$ cat config.mk
export PLATFORM = ihp-sg13g2
export DESIGN_NAME = letter_message_controller_flat
export DESIGN_NICKNAME = d
export VERILOG_FILES = /design/src/rtl/letter_pkg.sv /design/src/rtl/letter_message_controller_if.sv /design/src/rtl/letter_seg_decoder.sv /design/src/rtl/letter_message_controller.sv /design/src/flat_wrapper.sv
export SDC_FILE = /design/constraint.sdc
export NUM_CORES = 1
export LEC_CHECK = 0
export ABC_AREA = 1
export BUFFER_PORTS_ARGS = -buffer_cell sg13g2_buf_4
export CORE_MARGIN = 20
export CORE_UTILIZATION = 46
export CTS_CLUSTER_SIZE = 4
export DETAILED_ROUTE_END_ITERATION = 7
export GPL_TIMING_DRIVEN = 0
export MAX_ROUTING_LAYER = Metal4
export PLACE_DENSITY_LB_ADDON = 0.12
export RECOVER_POWER = 100
export SYNTH_ARGS = -nofsm -noshare
export SYNTH_HDL_FRONTEND = slang
export SYNTH_SLANG_ARGS = --single-unit
$ cat constraint.sdc
create_clock -name CLOCK_50 -period 3.5 [get_ports CLOCK_50]
set_clock_uncertainty 0.05 [all_clocks]
set_input_delay 0.7 -clock CLOCK_50 [delete_from_list [all_inputs] [get_ports CLOCK_50]]
set_output_delay 0.7 -clock CLOCK_50 [all_outputs]
set_load 0.03 [all_outputs]
$ cat src/rtl/letter_pkg.sv
// Shared letter codes, seven-segment patterns (active-low, bit 0 = segment a)
// and the display mode type for the letter message path.
package letter_pkg;

   typedef enum logic {EDIT = 1'b0, SCROLL = 1'b1} mode_e;

   localparam logic [5:0]
      LTR_A = 6'd0,  LTR_B = 6'd1,  LTR_C = 6'd2,  LTR_D = 6'd3,  LTR_E = 6'd4,
      LTR_F = 6'd5,  LTR_G = 6'd6,  LTR_H = 6'd7,  LTR_I = 6'd8,  LTR_J = 6'd9,
      LTR_K = 6'd10, LTR_L = 6'd11, LTR_M = 6'd12, LTR_N = 6'd13, LTR_O = 6'd14,
      LTR_P = 6'd15, LTR_Q = 6'd16, LTR_R = 6'd17, LTR_S = 6'd18, LTR_T = 6'd19,
      LTR_U = 6'd20, LTR_V = 6'd21, LTR_W = 6'd22, LTR_X = 6'd23, LTR_Y = 6'd24,
      LTR_Z = 6'd25;

   // Codes above LTR_Z are not letters; this one is used internally for blank digits.
   localparam logic [5:0] CODE_BLANK = 6'h3F;

   localparam logic [6:0]
      SEG_A = ~7'h77, SEG_B = ~7'h7C, SEG_C = ~7'h39, SEG_D = ~7'h5E, SEG_E = ~7'h79,
      SEG_F = ~7'h71, SEG_G = ~7'h3D, SEG_H = ~7'h76, SEG_I = ~7'h30, SEG_J = ~7'h1E,
      SEG_K = ~7'h75, SEG_L = ~7'h38, SEG_M = ~7'h37, SEG_N = ~7'h54, SEG_O = ~7'h3F,
      SEG_P = ~7'h73, SEG_Q = ~7'h67, SEG_R = ~7'h50, SEG_S = ~7'h6D, SEG_T = ~7'h78,
      SEG_U = ~7'h3E, SEG_V = ~7'h1C, SEG_W = ~7'h2A, SEG_X = ~7'h64, SEG_Y = ~7'h6E,
      SEG_Z = ~7'h5B, SEG_BLANK = 7'h7F;

   function automatic logic is_letter(input logic [5:0] code);
      return code <= LTR_Z;
   endfunction

endpackage

$ cat src/rtl/letter_message_controller_if.sv
// Board-side signals of the letter message controller: switches, keys and
// the four seven-segment digits.
interface letter_message_controller_if;
   logic [5:0] SW;
   logic [1:0] KEY;
   logic [6:0] HEX0;
   logic [6:0] HEX1;
   logic [6:0] HEX2;
   logic [6:0] HEX3;

   modport master (output SW, output KEY, input HEX0, input HEX1, input HEX2, input HEX3);
   modport slave  (input SW, input KEY, output HEX0, output HEX1, output HEX2, output HEX3);
endinterface

$ cat src/rtl/letter_seg_decoder.sv
// Combinational letter code to active-low seven-segment lookup; non-letters blank.
module letter_seg_decoder
   import letter_pkg::*;
(
   input  logic [5:0] code_i,
   output logic [6:0] seg_o
);

   always_comb begin
      case (code_i)
         LTR_A: seg_o = SEG_A;   LTR_B: seg_o = SEG_B;   LTR_C: seg_o = SEG_C;
         LTR_D: seg_o = SEG_D;   LTR_E: seg_o = SEG_E;   LTR_F: seg_o = SEG_F;
         LTR_G: seg_o = SEG_G;   LTR_H: seg_o = SEG_H;   LTR_I: seg_o = SEG_I;
         LTR_J: seg_o = SEG_J;   LTR_K: seg_o = SEG_K;   LTR_L: seg_o = SEG_L;
         LTR_M: seg_o = SEG_M;   LTR_N: seg_o = SEG_N;   LTR_O: seg_o = SEG_O;
         LTR_P: seg_o = SEG_P;   LTR_Q: seg_o = SEG_Q;   LTR_R: seg_o = SEG_R;
         LTR_S: seg_o = SEG_S;   LTR_T: seg_o = SEG_T;   LTR_U: seg_o = SEG_U;
         LTR_V: seg_o = SEG_V;   LTR_W: seg_o = SEG_W;   LTR_X: seg_o = SEG_X;
         LTR_Y: seg_o = SEG_Y;   LTR_Z: seg_o = SEG_Z;
         default: seg_o = SEG_BLANK;
      endcase
   end

endmodule

$ cat src/rtl/letter_message_controller.sv
// Captures letters from SW on KEY[0] presses and shows them on HEX3..HEX0,
// either as the last four entered (EDIT) or as a rotating message (SCROLL).
//   state  | meaning
//   EDIT   | KEY[0] appends a letter, HEX0 shows the newest letter
//   SCROLL | message plus one blank slot rotates left every SCROLL_TICKS cycles
module letter_message_controller
   import letter_pkg::*;
#(
   parameter int DEPTH        = 8,
   parameter int SCROLL_TICKS = 25_000_000
)(
   input  logic                        CLOCK_50,
   input  logic                        RESET,
   letter_message_controller_if.slave  bus
);

   localparam int AW = $clog2(DEPTH);
   localparam int CW = AW + 1;
   localparam int TW = $clog2(SCROLL_TICKS);

   logic [1:0]    key_s1_q, key_s2_q, key_prev_q, pulse_q;
   mode_e         mode_q;
   logic [CW-1:0] count_q, pos_q;
   logic [TW-1:0] tick_q;
   logic [5:0]    buf_q [DEPTH];
   logic          wr_en;
   logic [5:0]    code [4];
   logic [6:0]    seg [4];
   logic [6:0]    hex_q [4];
   logic [CW-1:0] idx, per;

   always_ff @(posedge CLOCK_50 or posedge RESET) begin
      if (RESET) begin
         key_s1_q   <= 2'b11;
         key_s2_q   <= 2'b11;
         key_prev_q <= 2'b11;
         pulse_q    <= 2'b00;
      end else begin
         key_s1_q   <= bus.KEY;
         key_s2_q   <= key_s1_q;
         key_prev_q <= key_s2_q;
         pulse_q    <= key_prev_q & ~key_s2_q;
      end
   end

   // A mode-toggle pulse always wins over a same-cycle letter pulse.
   assign wr_en = (mode_q == EDIT) && pulse_q[0] && !pulse_q[1] &&
                  is_letter(bus.SW) && (count_q < CW'(DEPTH));

   always_ff @(posedge CLOCK_50 or posedge RESET) begin
      if (RESET) begin
         mode_q  <= EDIT;
         count_q <= '0;
         pos_q   <= '0;
         tick_q  <= '0;
      end else begin
         case (mode_q)
            EDIT: begin
               if (pulse_q[1]) begin
                  if (count_q != '0) begin
                     mode_q <= SCROLL;
                     pos_q  <= '0;
                     tick_q <= '0;
                  end
               end else if (wr_en) begin
                  count_q <= count_q + 1'b1;
               end
            end
            SCROLL: begin
               if (pulse_q[1]) begin
                  mode_q  <= EDIT;
                  count_q <= '0;
                  pos_q   <= '0;
                  tick_q  <= '0;
               end else if (tick_q == TW'(SCROLL_TICKS - 1)) begin
                  tick_q <= '0;
                  pos_q  <= (pos_q == count_q) ? '0 : pos_q + 1'b1;
               end else begin
                  tick_q <= tick_q + 1'b1;
               end
            end
            default: mode_q <= EDIT;
         endcase
      end
   end

   always_ff @(posedge CLOCK_50) begin
      if (wr_en) buf_q[count_q[AW-1:0]] <= bus.SW;
   end

   // Scroll index is (p + k) mod (count+1); p <= count and k <= 3, so two
   // conditional subtractions always suffice.
   always_comb begin
      idx = '0;
      per = count_q + 1'b1;
      for (int d = 0; d < 4; d++) begin
         code[d] = CODE_BLANK;
         if (mode_q == EDIT) begin
            if (count_q > CW'(d)) begin
               idx     = count_q - CW'(d) - 1'b1;
               code[d] = buf_q[idx[AW-1:0]];
            end
         end else begin
            idx = pos_q + CW'(3 - d);
            if (idx >= per) idx = idx - per;
            if (idx >= per) idx = idx - per;
            if (idx != count_q) code[d] = buf_q[idx[AW-1:0]];
         end
      end
   end

   for (genvar g = 0; g < 4; g++) begin : g_dig
      letter_seg_decoder u_dec (.code_i(code[g]), .seg_o(seg[g]));
   end

   always_ff @(posedge CLOCK_50 or posedge RESET) begin
      if (RESET) begin
         for (int i = 0; i < 4; i++) hex_q[i] <= SEG_BLANK;
      end else begin
         for (int i = 0; i < 4; i++) hex_q[i] <= seg[i];
      end
   end

   assign bus.HEX0 = hex_q[0];
   assign bus.HEX1 = hex_q[1];
   assign bus.HEX2 = hex_q[2];
   assign bus.HEX3 = hex_q[3];

endmodule

$ cat src/flat_wrapper.sv
// flat-port wrapper written by rule: the top's interface ports become plain ports
module letter_message_controller_flat import letter_pkg::*;
#(
   parameter int DEPTH        = 8,
   parameter int SCROLL_TICKS = 25_000_000
)
  (CLOCK_50, RESET, bus_SW, bus_KEY, bus_HEX0, bus_HEX1, bus_HEX2, bus_HEX3);
  letter_message_controller_if bus_i ();
  input  logic CLOCK_50;
  input  logic RESET;
  input wire logic [$bits(bus_i.SW)-1:0] bus_SW;
  input wire logic [$bits(bus_i.KEY)-1:0] bus_KEY;
  output wire logic [$bits(bus_i.HEX0)-1:0] bus_HEX0;
  output wire logic [$bits(bus_i.HEX1)-1:0] bus_HEX1;
  output wire logic [$bits(bus_i.HEX2)-1:0] bus_HEX2;
  output wire logic [$bits(bus_i.HEX3)-1:0] bus_HEX3;
  assign bus_i.SW = bus_SW;
  assign bus_i.KEY = bus_KEY;
  assign bus_HEX0 = bus_i.HEX0;
  assign bus_HEX1 = bus_i.HEX1;
  assign bus_HEX2 = bus_i.HEX2;
  assign bus_HEX3 = bus_i.HEX3;
  letter_message_controller #(.DEPTH(DEPTH), .SCROLL_TICKS(SCROLL_TICKS)) u_core (.CLOCK_50(CLOCK_50), .RESET(RESET), .bus(bus_i));
endmodule
Word-level counts from Yosys, hierarchy flattened
Memories as Yosys holds them, arrays and structs flattened.
Index checks and enable logic that the tools add are counted.
- word-level logic and storage cells: 127
- register bits: 70
- bits of input ports: 10
- memory bits (writable): 48
- output and inout bits: 28
- bits in read-only memories: 896
- memories kept: 5
- magnitude comparators: 14
- $add $sub $neg: 19
- multiplexer cells: 53
- reduce and logical (&&, ||, !) cells: 9
- bitwise gates (word level): 3
- eq/ne operators: 12
- memories (name ; depth ; bits a word ; read ports ; clocked after memory_dff ; write ports ; line ; text):
    (no name shown) ; 32 ; 7 ; 1 ; 0 ; 0 ; letter_seg_decoder.sv:10 ; case (code_i)
    (no name shown) ; 32 ; 7 ; 1 ; 0 ; 0 ; letter_seg_decoder.sv:10 ;
    (no name shown) ; 32 ; 7 ; 1 ; 0 ; 0 ; letter_seg_decoder.sv:10 ;
    (no name shown) ; 32 ; 7 ; 1 ; 0 ; 0 ; letter_seg_decoder.sv:10 ;
    u_core.buf_q ; 8 ; 6 ; 8 ; 0 ; 1 ; letter_message_controller.sv:25 ; logic [5:0] buf_q [DEPTH];
- operator list (cell ; number):
    two-way mux 25 bit ; 4
    two-way mux 4 bit ; 24
    two-way mux 6 bit ; 12
    case mux 25 bit (2 select lines) ; 1
    greater-or-equal comparator 4 bit ; 8
    subtractor 4 bit ; 8
    two-way mux 7 bit ; 4
    adder 25 x 1 -> 25 bit, second input constant ; 1
    equality test 25 bit, second input constant ; 1
    inequality test 4 bit ; 4
    case mux 4 bit (2 select lines) ; 2
    subtractor 3 x 1 -> 3 bit, second input constant ; 4
    adder 4 x 1 -> 4 bit, second input constant ; 2
    adder 4 x 2 -> 4 bit, second input constant ; 2
    > comparator 4 x 1 -> 1 bit, second input constant ; 2
    > comparator 4 x 2 -> 1 bit, second input constant ; 2
    inequality test 2 x 1 -> 1 bit, second input constant ; 4
    <= comparator 6 x 5 -> 1 bit, second input constant ; 1
    AND reduction 3 bit ; 2
    subtractor 3 x 2 -> 3 bit, second input constant ; 2
    two-way mux 1 bit ; 5
    equality test 4 bit ; 1
    logical AND 1 bit ; 4
    less-than comparator 4 bit, second input constant ; 1
    9 further kinds ; 9

Longest topological paths before layout
Gate-level depths: netlist (run 1).
An unclocked memory read counts as a cell.
- word-level depth: 12
- mapped depth: 36
- gate-level depth less buffers: 31

Cells and area by module
From an unflattened synthesis (run 1), not the netlist that was laid out.
- cells, all modules: 1847
- area, all modules: 20384.6 µm²
- by module, submodules not included (module ; instances ; area each (µm²) ; cells an instance ; sequential area each (µm²)):
    letter_message_controller ; 1 ; 17960.5 ; 1559 ; 5780.7
    letter_seg_decoder ; 4 ; 606.0 ; 72 ; 0.0

Least setup slack after synthesis (run 1)
OpenSTA, ideal clock, no wires.
- path type: reg2reg
- start point: register u_core.count_q[1]
- end point: register u_core.hex_q (netlist bit u_core.bus.HEX2[0])
- setup slack: 0.760 ns
- path buffers: 7
- stages on the path, launching flop included: 34
- arrival: 2.567 ns
- data required time: 3.327 ns
- path through: dfrbpq_1 buf_16 nand3_1 xnor2_1 buf_4 nand2_1 nand3_1 buf_2 nand2_2 nand2_1 nand2_2 nor2_1 a21oi_2 o21ai_1 nand2_2 nand3_1 buf_8 nand2_2 buf_8 inv_8 nor2_2 nor2_1 nand2_1 nor2_1 nor2_2 buf_4 nand2_2 nand2_2 buf_8 o21ai_1 inv_1 nand2_1 nand3_1 a21oi_1
- cells in the longest elaborated chain, start to end: 12
- RTL lines (item ; line ; text):
    start, declared ; letter_message_controller.sv:23 ; logic [CW-1:0] count_q, pos_q;
    start signal, assigned ; letter_message_controller.sv:66 ; count_q <= count_q + 1'b1;
    adder 4 x 1 -> 4 bit ; letter_message_controller.sv:95 ; per = count_q + 1'b1;
    subtractor 4 bit or greater-or-equal comparator 4 bit (tied branches) ; letter_message_controller.sv:105 ; if (idx >= per) idx = idx - per;
    two-way mux 4 bit ; letter_message_controller.sv:105 ;
    two-way mux 4 bit ; letter_message_controller.sv:98 ; if (mode_q == EDIT) begin
    subtractor 4 bit or greater-or-equal comparator 4 bit (tied branches) ; letter_message_controller.sv:106 ; if (idx >= per) idx = idx - per;
    two-way mux 4 bit ; letter_message_controller.sv:106 ;
    two-way mux 4 bit ; letter_message_controller.sv:98 ;
    memory (8 x 6 bit) or inequality test 4 bit (tied branches) ; - ;
    two-way mux 6 bit ; letter_message_controller.sv:107 ; if (idx != count_q) code[d] = buf_q[idx[AW-1:0]];
    two-way mux 6 bit * ; letter_message_controller.sv:98 ;
    memory (32 x 7 bit) ; - ;
    two-way mux 7 bit * ; letter_seg_decoder.sv:10 ;
    end, declared ; letter_message_controller.sv:29 ; logic [6:0] hex_q [4];
Mark *: on every way between the ends. The rest lies on a longest branch, timed or not. The select of a mux whose other input is x is not followed.
A chain may end at the register's enable or synchronous reset.

Worst setup path after layout (run 1)
- start point: register u_core.count_q[1]
- end point: register u_core.hex_q (netlist bit u_core.bus.HEX2[4])
Same word-level chain as after synthesis.

==> results of run 1 <==
==> logic make-up (layout without fill, tap and decap cells) <==
group | count (synthesis) | in the layout | synth area share (%)
buffers and inverters | 290 | 611 | 12.1
xor gates and xnor gates | 31 | 31 | 2.25
AOI/OAI and AO/OA | 342 | 342 | 16.3
and+or+nand+nor | 981 | 981 | 40.3
DFF | 118 | 118 | 28.9
muxes | 1 | 1 | 0.0908
other | 1 | 48 | 0.0363
==> final timing paths <==
kind	from	to	slack, ns
worst max-delay path	u_core.count_q[1]	u_core.bus.HEX2[4]	0.03
worst min-delay path	u_core.key_s1_q[0]	u_core.key_s2_q[0]	0.15
worst max register to register	u_core.count_q[1]	u_core.bus.HEX2[4]	0.03
worst min register to register	u_core.key_s1_q[0]	u_core.key_s2_q[0]	0.15
max in group asynchronous	RESET	u_core.key_s2_q[0]	1.91
min in group asynchronous	RESET	u_core.bus.HEX0[2]	0.83
==> synthesized netlist by cell type (all sizes together) (3+ instances only) <==
| library cell | count | share of area (%) |
|---|---|---|
| a21o | 5 | 0.32 |
| a21oi | 149 | 7.2 |
| a221oi | 6 | 0.44 |
| a22oi | 11 | 0.60 |
| and2 | 9 | 0.41 |
| buf | 97 | 6.4 |
| dfrbpq | 118 | 29 |
| inv | 193 | 5.7 |
| nand2 | 536 | 21 |
| nand2b | 29 | 1.3 |
| nand3 | 224 | 10 |
| nand3b | 3 | 0.19 |
| nand4 | 8 | 0.44 |
| nor2 | 125 | 4.9 |
| nor2b | 21 | 1.0 |
| nor3 | 19 | 0.86 |
| nor4 | 3 | 0.16 |
| o21ai | 171 | 7.8 |
| or2 | 3 | 0.14 |
| xnor2 | 28 | 2.0 |
| xor2 | 3 | 0.22 |
==> registers in the layout, indices dropped and copies added, names as in the netlist <==
name               cells
u_core.mode_q          1
u_core.tick_q         25
u_core.bus.HEX0        7
u_core.pos_q           4
u_core.pulse_q         2
u_core.bus.HEX3        7
u_core.key_s1_q        2
u_core.bus.HEX1        7
u_core.buf_q          48
u_core.key_s2_q        2
u_core.bus.HEX2        7
u_core.key_prev_q      2
u_core.count_q         4
==> per-stage QoR <==
stage               cells  hold slack (ns)  setup slack (ns)  instance area, um2  TNS (ns)
floorplan            1811            0.134             0.760               20300         0
global placement     1844            0.135             0.141               20800         0
detailed placement   1933            0.139             -1.12               21500    -21.99
CTS                  2041            0.148            0.0125               23700         0
global route         2132            0.151            -0.156               24900     -2.66
finish               2132            0.146            0.0320               24900         0
==> routing by layer <==
layer	part of all wire (%)	up-vias
Metal5	0	-
Metal4	9.1	0
Metal3	45	644
Metal2	46	5923
Metal1	-	6494
==> layout make-up <==
type                       count  area (um2)  share of cell area [%]
multi-input combinational   1355       12000                    48.4
sequential                   118        5790                    23.3
timing repair buffer         266        2710                    10.9
clock buffer                  49        1500                    6.05
buffer                        93        1240                    4.98
inverter                     193        1180                    4.75
tie                           48         348                    1.40
clock inverter                10        54.4                   0.219
==> worst register-to-register path: cells and delay by family, from the launching register on <==
kind,cells,stage delay [ns]
AO/OA/AOI/OAI,4,0.39
XOR/XNOR,1,0.10
buffers and inverters,16,1.42
flip-flops,1,0.20
AND/OR/NAND/NOR,18,1.20
==> repair_timing <==
item,4_1_cts,5_1_grt
endpoints found under the setup margin,28,28
pin swaps,25,82
setup buffers,50,95
resized for setup,78,125
hold buffers,0,0
==> metrics.txt, run 1 <==
status=finished with violations; failing checks=max-fanout violations; initial antenna violation count=0; # rows=54; Routed WL=54400 um; GP Congestion=0.637; Metal3 Track Usage GR=18.3%; Core Region=42400 um2; fill count=2422; clock tree from TritonCTS=done; die area=61700 um2; commonest non-fill, non-tap cell in the layout=nand2_1; Nets=2134; Critical Path RT=3.69 ns; Final Setup Violations=0; WL Metal4=4960 um; CTS root buf=buf_8; element type at the critical path end=flop; RSZ-0062 raised after global routing=true; Clock transition at path regs=0.03 ns; Metal2 global-route usage=26.8%; Ys Warns=1; Worst path depth=39; grt ovf=0; TAP cells=0; CP max FO=8; first-pass GRT wire length=80800 um; Final min period=3.47 ns; starting density of the core=47.1%; Hold Fails Final Rpt=0; WP buf/inv=16; vias in the first global route=12100; DRC viols=0; WHS Path Cells=0; Initial DRC Count=1066; Core Util, Final=58.6%; post-synthesis sequential area ratio=28.9%; mean post-synth cell area=11.3 um2; synth unique cells=36; CTS buffer count=49; DR pass1 iterations=5; GRT busiest layer=Metal2; Slew Viols, Final=0; Hold Crit Class=flop to flop; Slew headroom=83.5%; Longest Clk Path Bufs=3; startpoint types=flop; final HPWL from detailed placement=42100 um; Metal4 Use GR=1.20%; via count=13100; Metal2 Wirelength=25100 um; Syn-to-layout area delta=24.3%; Most Frequent Cell on Critical Path=nand2_2; Routed Antenna Nets=0; Clock H-tree levels=5; commonest non-fill, non-tap cells in the layout=nand2_1 (441), buf_1 (250), nand3_1 (224), inv_1 (172), o21ai_1 (171); critical path arrival=3.66 ns; Cell Area, Synth=20000 um2; Chip Height=248 um; layout cell share with drive strength beyond 1=16.5%; IO Port Bufs=33; Global Route Usage Sum=15.7%; Metal3 wire length=24400 um; CP delay by family, top=buffers and inverters; max-cap viol count=0; critical path class=flop to flop; max-fanout violation count=1; Slew @ Worst Pin=0.415 ns; Worst path max stage delay=0.20 ns; top_reg_cell synth=dfrbpq_1; R2R depth=39; Via density=6.13; Worst-Skew Late Latency=0.37 ns; I/O pins=38; Fmax=0.288 GHz; ANT cells=0; Routed WL per cell=25.5 um; largest net degree at the start of global routing=17; CTS Sinks=118; DIE WIDTH=248 um; Post-Synthesis Cells=1764; period utilization=99.1%; CP max-delay cell=dfrbpq_2; synthesized flop and latch total=118
Power of run 1 is left out: the tool's default activity adds up to more than one toggle a clock period on the data nets, which glitch-free logic cannot reach.
==> inputs of run 2 (changes only) <==
--- a/config.mk
+++ b/config.mk
@@ -5,7 +5,6 @@
 export SDC_FILE = /design/constraint.sdc
 export NUM_CORES = 1
 export LEC_CHECK = 0
-export ABC_AREA = 1
 export BUFFER_PORTS_ARGS = -buffer_cell sg13g2_buf_4
 export CORE_MARGIN = 20
 export CORE_UTILIZATION = 46
==> run 2 against run 1 <==
  * The run ends with max-fanout violations, negative setup slack unresolved
  * Core utilization increased by 0.10 points
  * Sequential share of layout area decreased by 4.5 points
  * Final cell count increased by 6.7%
  * Synthesized area increased by 23%
  * Critical path type unchanged
  * Critical endpoint is now u_core.bus.HEX0[3]
  * Largest cell class unchanged
  * Highest routed layer unchanged
==> metrics.txt, run 2 <==
IO Port Bufs=32; TAP cells=0; max-fanout violation count=1; fill count=2904; Clock transition at path regs=0.03 ns; max-cap viol count=0; worst vdd ir=0.00982 V; Crit Reg-Reg Endpoint=u_core.bus.HEX0[3]; leading post-synthesis cells by cell area=dfrbpq_1 (24%), mux4_1 (13%), o21ai_1 (6.4%); setup slack after placement=-1.36 ns; commonest non-fill, non-tap cell in the layout=buf_1; startpoint types=flop; CP delay by family, top=buffers and inverters; CTS buffer count=49; critical path arrival=4.02 ns; grt ovf=0; commonest non-fill, non-tap cells in the layout=buf_1 (418), o21ai_1 (173), nor2_1 (158), nand2_1 (149), dfrbpq_1 (117); # rows=60; Routed Antenna Nets=0; CP max-delay cell=or4_1; Critical Path RT=3.70 ns; DRC viols=0; first-pass GRT wire length=111000 um; Final Setup Violations=28; DR pass1 iterations=5; FF/Latch Area=5780 um2; Routed WL=75500 um; Leak Pwr=1550 nW; Yosys top cell area share=23.5%; Worst path max stage delay=0.22 ns; Final min period=3.82 ns; Multi-input gate area=15700 um2; Hold Crit Class=flop to flop; Slew headroom=78.6%; top_reg_cell synth=dfrbpq_1; via count=15800; WP buf/inv=14; critical path class=flop to flop; Worst Setup EP=u_core.bus.HEX0[3]; synthesized flop and latch total=118; Fmax=0.262 GHz; largest net degree at the start of global routing=17; GP Congestion=0.647; CTS root buf=buf_8; worst hold margin=0.146 ns; PwrDens=373 nW/um2; layout cell share with drive strength beyond 1=16.3%; Initial DRC Count=1645; Cell Area, Synth=24600 um2; WHS Path Cells=0; post-synthesis sequential area ratio=23.5%; vias in the first global route=14800; CP max FO=4; Placed Area=26400 um2; Worst-Skew Late Latency=0.39 ns; Core Util, Final=58.7%; Nets=2277; Largest register FFs=48; Worst path depth=30; Post-Synthesis Cells=1809; Core Region=52400 um2; Yosys top cell by area=dfrbpq_1; clock tree from TritonCTS=done; die area=73500 um2; mean post-synth cell area=13.6 um2; final worst slack=-0.322 ns; setup TNS=-5.19 ns; R2R setup slack=-0.32 ns; most frequent cell after synthesis=o21ai_1; Syn-to-layout area delta=25.0%; Most Frequent Cell on Critical Path=o21ai_1; element type at the critical path end=flop; Worst R2R Start=u_core.count_q[1]; DIE WIDTH=271 um; Global Route Usage Sum=18.2%; Chip Height=271 um; final HPWL from detailed placement=54800 um; failing checks=max-fanout violations, negative setup slack; synth unique cells=37; Critical Path Start=u_core.count_q[1]; status=finished with violations; period utilization=109%; cell area after layout=30700 um2; initial antenna violation count=0; commonest cells in the synthesized netlist=o21ai_1 (173), buf_1 (171), nor2_1 (166); R2R depth=30; I/O pins=38; Via density=6.95; Hold Fails Final Rpt=0; CTS Sinks=118; ANT cells=0; Ys Warns=1; Hold Buf Count CTS=0; Longest Clk Path Bufs=3; Clock H-tree levels=5; RSZ-0062 raised after global routing=true; Slew Viols, Final=0; starting density of the core=47.0%; Slew @ Worst Pin=0.535 ns; Routed WL per cell=33.2 um
## run 2: cell families after synthesis
family	count (synthesis)	share of synthesized area, %
simple gates	708	25.4
compound gates	403	16.9
buf+inv	385	13.8
mux	149	17.7
flops	118	23.5
xor+xnor	45	2.66
other cells	1	0.0295
## run 2: worst min-delay path by stage
stage | end | start | slack [ns]
floorplan | u_core.key_s2_q[0] | u_core.key_s1_q[0] | 0.13
global placement | u_core.key_s2_q[1] | u_core.key_s1_q[1] | 0.14
detailed placement | u_core.key_s2_q[1] | u_core.key_s1_q[1] | 0.14
CTS | u_core.key_s2_q[1] | u_core.key_s1_q[1] | 0.15
global route | u_core.key_s2_q[0] | u_core.key_s1_q[0] | 0.16
finish | u_core.key_s2_q[0] | u_core.key_s1_q[0] | 0.15
## run 2: area by class of cell
type / instances / share of cell area, %
plain buffers: 276 / 9.70
clock buffers: 49 / 4.90
clock inverters: 10 / 0.177
inverters: 91 / 1.64
multi-input cells: 1305 / 51.1
flip-flops and latches: 118 / 18.8
tie cells: 48 / 1.13
repair buffers: 378 / 12.5
## run 2: layer usage
layer	vias up	wire, um	GRT usage, %
Metal5	-	0	-
Metal4	0	7800	0.954
Metal2	7339	32900	30.9
Metal1	7331	-	-
Metal3	1146	34700	21.7
## run 2: power breakdown
part	switching, mW	internal, mW
registers	0.0350	2.08
logic	3.69	3.66
clock network	0.627	1.36
total	4.35	7.11
## run 2: repair_timing
item,CTS,global route
setup buffers,166,54
setup endpoints to repair,54,34
gates resized for setup,235,67
pin swaps,92,78
## run 2: worst reg2reg max path, delay by kind of cell (launching register included)
family          cells  stage delay [ns]
simple gates        5             0.69
compound gates      9             1.02
flops               1             0.19
buf+inv            14             1.42
mux                 1             0.16
xor+xnor            1             0.14
## run 2: through the flow
step           total power, mW  cells
2_1_floorplan             6.66   1856
3_3_place_gp              7.85   1888
3_5_place_dp              8.13   2026
4_1_cts                   10.9   2239
5_1_grt                   12.0   2275
6_report                  11.5   2275
Power figures use the tool's default switching activity.
==> inputs of run 3 (changes only) <==
--- a/config.mk
+++ b/config.mk
@@ -10,7 +10,6 @@
 export CORE_UTILIZATION = 46
 export CTS_CLUSTER_SIZE = 4
 export DETAILED_ROUTE_END_ITERATION = 7
-export GPL_TIMING_DRIVEN = 0
 export MAX_ROUTING_LAYER = Metal4
 export PLACE_DENSITY_LB_ADDON = 0.12
 export RECOVER_POWER = 100
==> run 3 against run 2 <==
  * The flow finishes with violations (max-fanout violations)
  * Combinational power is 17% lower
  * Non-clock buffer count is 232 lower
  * First-iteration DRC count is 40% lower
  * Count of clock-buffer cells in the layout stayed put
  * Critical path depth is 7 lower
  * Via count is 11% lower
  * Register-to-register slack better by 0.44 ns
  * Setup slack better by 0.44 ns
  * Core utilization is 6.2 points lower
  * Routed wire length is 16% lower
  * Highest routed layer unchanged
==> metrics.txt, run 3 (synthesis results as in run 2) <==
DR pass1 iterations=7; Chip Height=271 um; CTS buffer count=49; I/O pins=38; largest net degree at the start of global routing=17; CTS root buf=buf_8; TAP cells=0; Core Region=52400 um2; # rows=60; die area=73500 um2; commonest non-fill, non-tap cell in the layout=buf_1; ANT cells=0; PwrDens=375 nW/um2; FF/Latch Area=5790 um2; Slew @ Worst Pin=0.548 ns; Clock transition at path regs=0.03 ns; grt ovf=0; Slew Viols, Final=0; vias in the first global route=13600; status=finished with violations; Worst Setup EP=u_core.bus.HEX3[0]; Routed Antenna Nets=0; Hold Fails Final Rpt=0; Slew headroom=78.1%; Nets=2045; GP Congestion=0.661; Worst R2R Start=u_core.count_q[2]; Via density=6.89; setup TNS=0 ns; Hold Crit Class=flop to flop; RSZ-0062 raised after global routing=true; failing checks=max-fanout violations; Fmax=0.296 GHz; period utilization=96.6%; final HPWL from detailed placement=49600 um; Syn-to-layout area delta=11.9%; IO Port Bufs=37; Final Setup Violations=0; Largest register FFs=48; Critical Path RT=3.69 ns; worst hold margin=0.149 ns; Routed WL per cell=31.2 um; Clock H-tree levels=5; Global Route Usage Sum=15.5%; DRC viols=0; initial antenna violation count=0; starting density of the core=47.0%; R2R depth=23; startpoint types=flop; Longest Clk Path Bufs=3; Crit Reg-Reg Endpoint=u_core.bus.HEX3[0]; Worst-Skew Late Latency=0.37 ns; Multi-input gate area=15500 um2; CTS Sinks=118; Routed WL=63700 um; max-cap viol count=0; worst vdd ir=0.00794 V; critical path arrival=3.57 ns; R2R setup slack=0.12 ns; first-pass GRT wire length=95800 um; DIE WIDTH=271 um; Leak Pwr=1690 nW; CP max FO=8; fill count=3124; element type at the critical path end=flop; Initial DRC Count=994; clock tree from TritonCTS=done; Final min period=3.38 ns; Critical Path Start=u_core.count_q[2]; commonest non-fill, non-tap cells in the layout=buf_1 (294), o21ai_1 (173), nor2_1 (164), nand2_1 (155), dfrbpq_1 (114); via count=14100; critical path class=flop to flop; max-fanout violation count=1; layout cell share with drive strength beyond 1=11.3%
==> run 3: changes by cell type in the layout (fill, tap and decap cells not counted), sizes merged <==
cell / change
buf: -232
==> run 3: power by group <==
group / internal [mW] / switching (mW)
clock network: 1.36 / 0.584
logic: 2.99 / 3.14
registers: 2.09 / 0.155
==> run 3: how the worst min path moves through the flow <==
| stage | start | end | slack [ns] | cells past startpoint |
|---|---|---|---|---|
| 6_report | u_core.key_s1_q[0] | u_core.key_s2_q[0] | 0.15 | 0 |
| 2_1_floorplan | u_core.key_s1_q[0] | u_core.key_s2_q[0] | 0.13 | 0 |
| 3_3_place_gp | u_core.key_s1_q[1] | u_core.key_s2_q[1] | 0.14 | 0 |
| 4_1_cts | u_core.key_s1_q[0] | u_core.key_s2_q[0] | 0.16 | 0 |
| 3_5_place_dp | u_core.key_s1_q[1] | u_core.key_s2_q[1] | 0.14 | 0 |
| 5_1_grt | u_core.key_s1_q[1] | u_core.key_s2_q[1] | 0.16 | 0 |
==> run 3: routing by layer <==
layer / global-route usage [%] / up-vias / wire (um)
Metal4: 0.230 / 0 / 3230
Metal5: - / - / 0
Metal3: 19.8 / 545 / 31200
Metal1: - / 6868 / -
Metal2: 25.4 / 6663 / 29300
==> run 3: layout make-up <==
| cell class | count | area share, % |
|---|---|---|
| tie cells | 48 | 1.27 |
| flip-flops and latches | 118 | 21.0 |
| multi-input cells | 1305 | 56.5 |
| clock inverters | 10 | 0.198 |
| repair buffers | 422 | 13.7 |
| inverters | 91 | 1.83 |
| clock buffers | 49 | 5.47 |
==> run 3: critical path, cell delays in order, from the launching register on <==
cell      delay (ns)
dfrbpq_1        0.21
buf_8           0.10
buf_4           0.10
a221oi_1        0.08
nor4_1          0.17
buf_2           0.13
buf_2           0.10
a21oi_2         0.09
a21o_1          0.14
a221oi_1        0.21
a21oi_2         0.12
and3_1          0.12
a221oi_1        0.19
buf_4           0.18
buf_2           0.11
mux2_1          0.16
nor4_1          0.21
a221oi_1        0.09
buf_2           0.14
buf_1           0.15
or2_1           0.14
nor3_1          0.13
nor3_2          0.06
a21oi_2         0.06
==> run 3: repair_timing <==
action                                 4_1_cts  5_1_grt
hold buffers                                 0        0
pin swaps                                    3       38
setup endpoints to repair                   11       28
endpoints found under the hold margin        0        0
resized for setup                            1       74
setup buffers                                7       47
==> run 3: per-stage QoR <==
stage          power (mW)  cell area, um2  cells  setup slack [ns]  utilization [%]
2_1_floorplan        6.66           24900   1856             0.314                -
3_3_place_gp         7.99           25400   1930           -0.0435             48.5
3_5_place_dp         8.03           25400   1930           -0.0393             48.5
4_1_cts              10.0           27000   1996           0.00111             51.6
5_1_grt              10.9           27500   2043           -0.0217             52.5
6_report             10.3           27500   2043             0.119             52.5
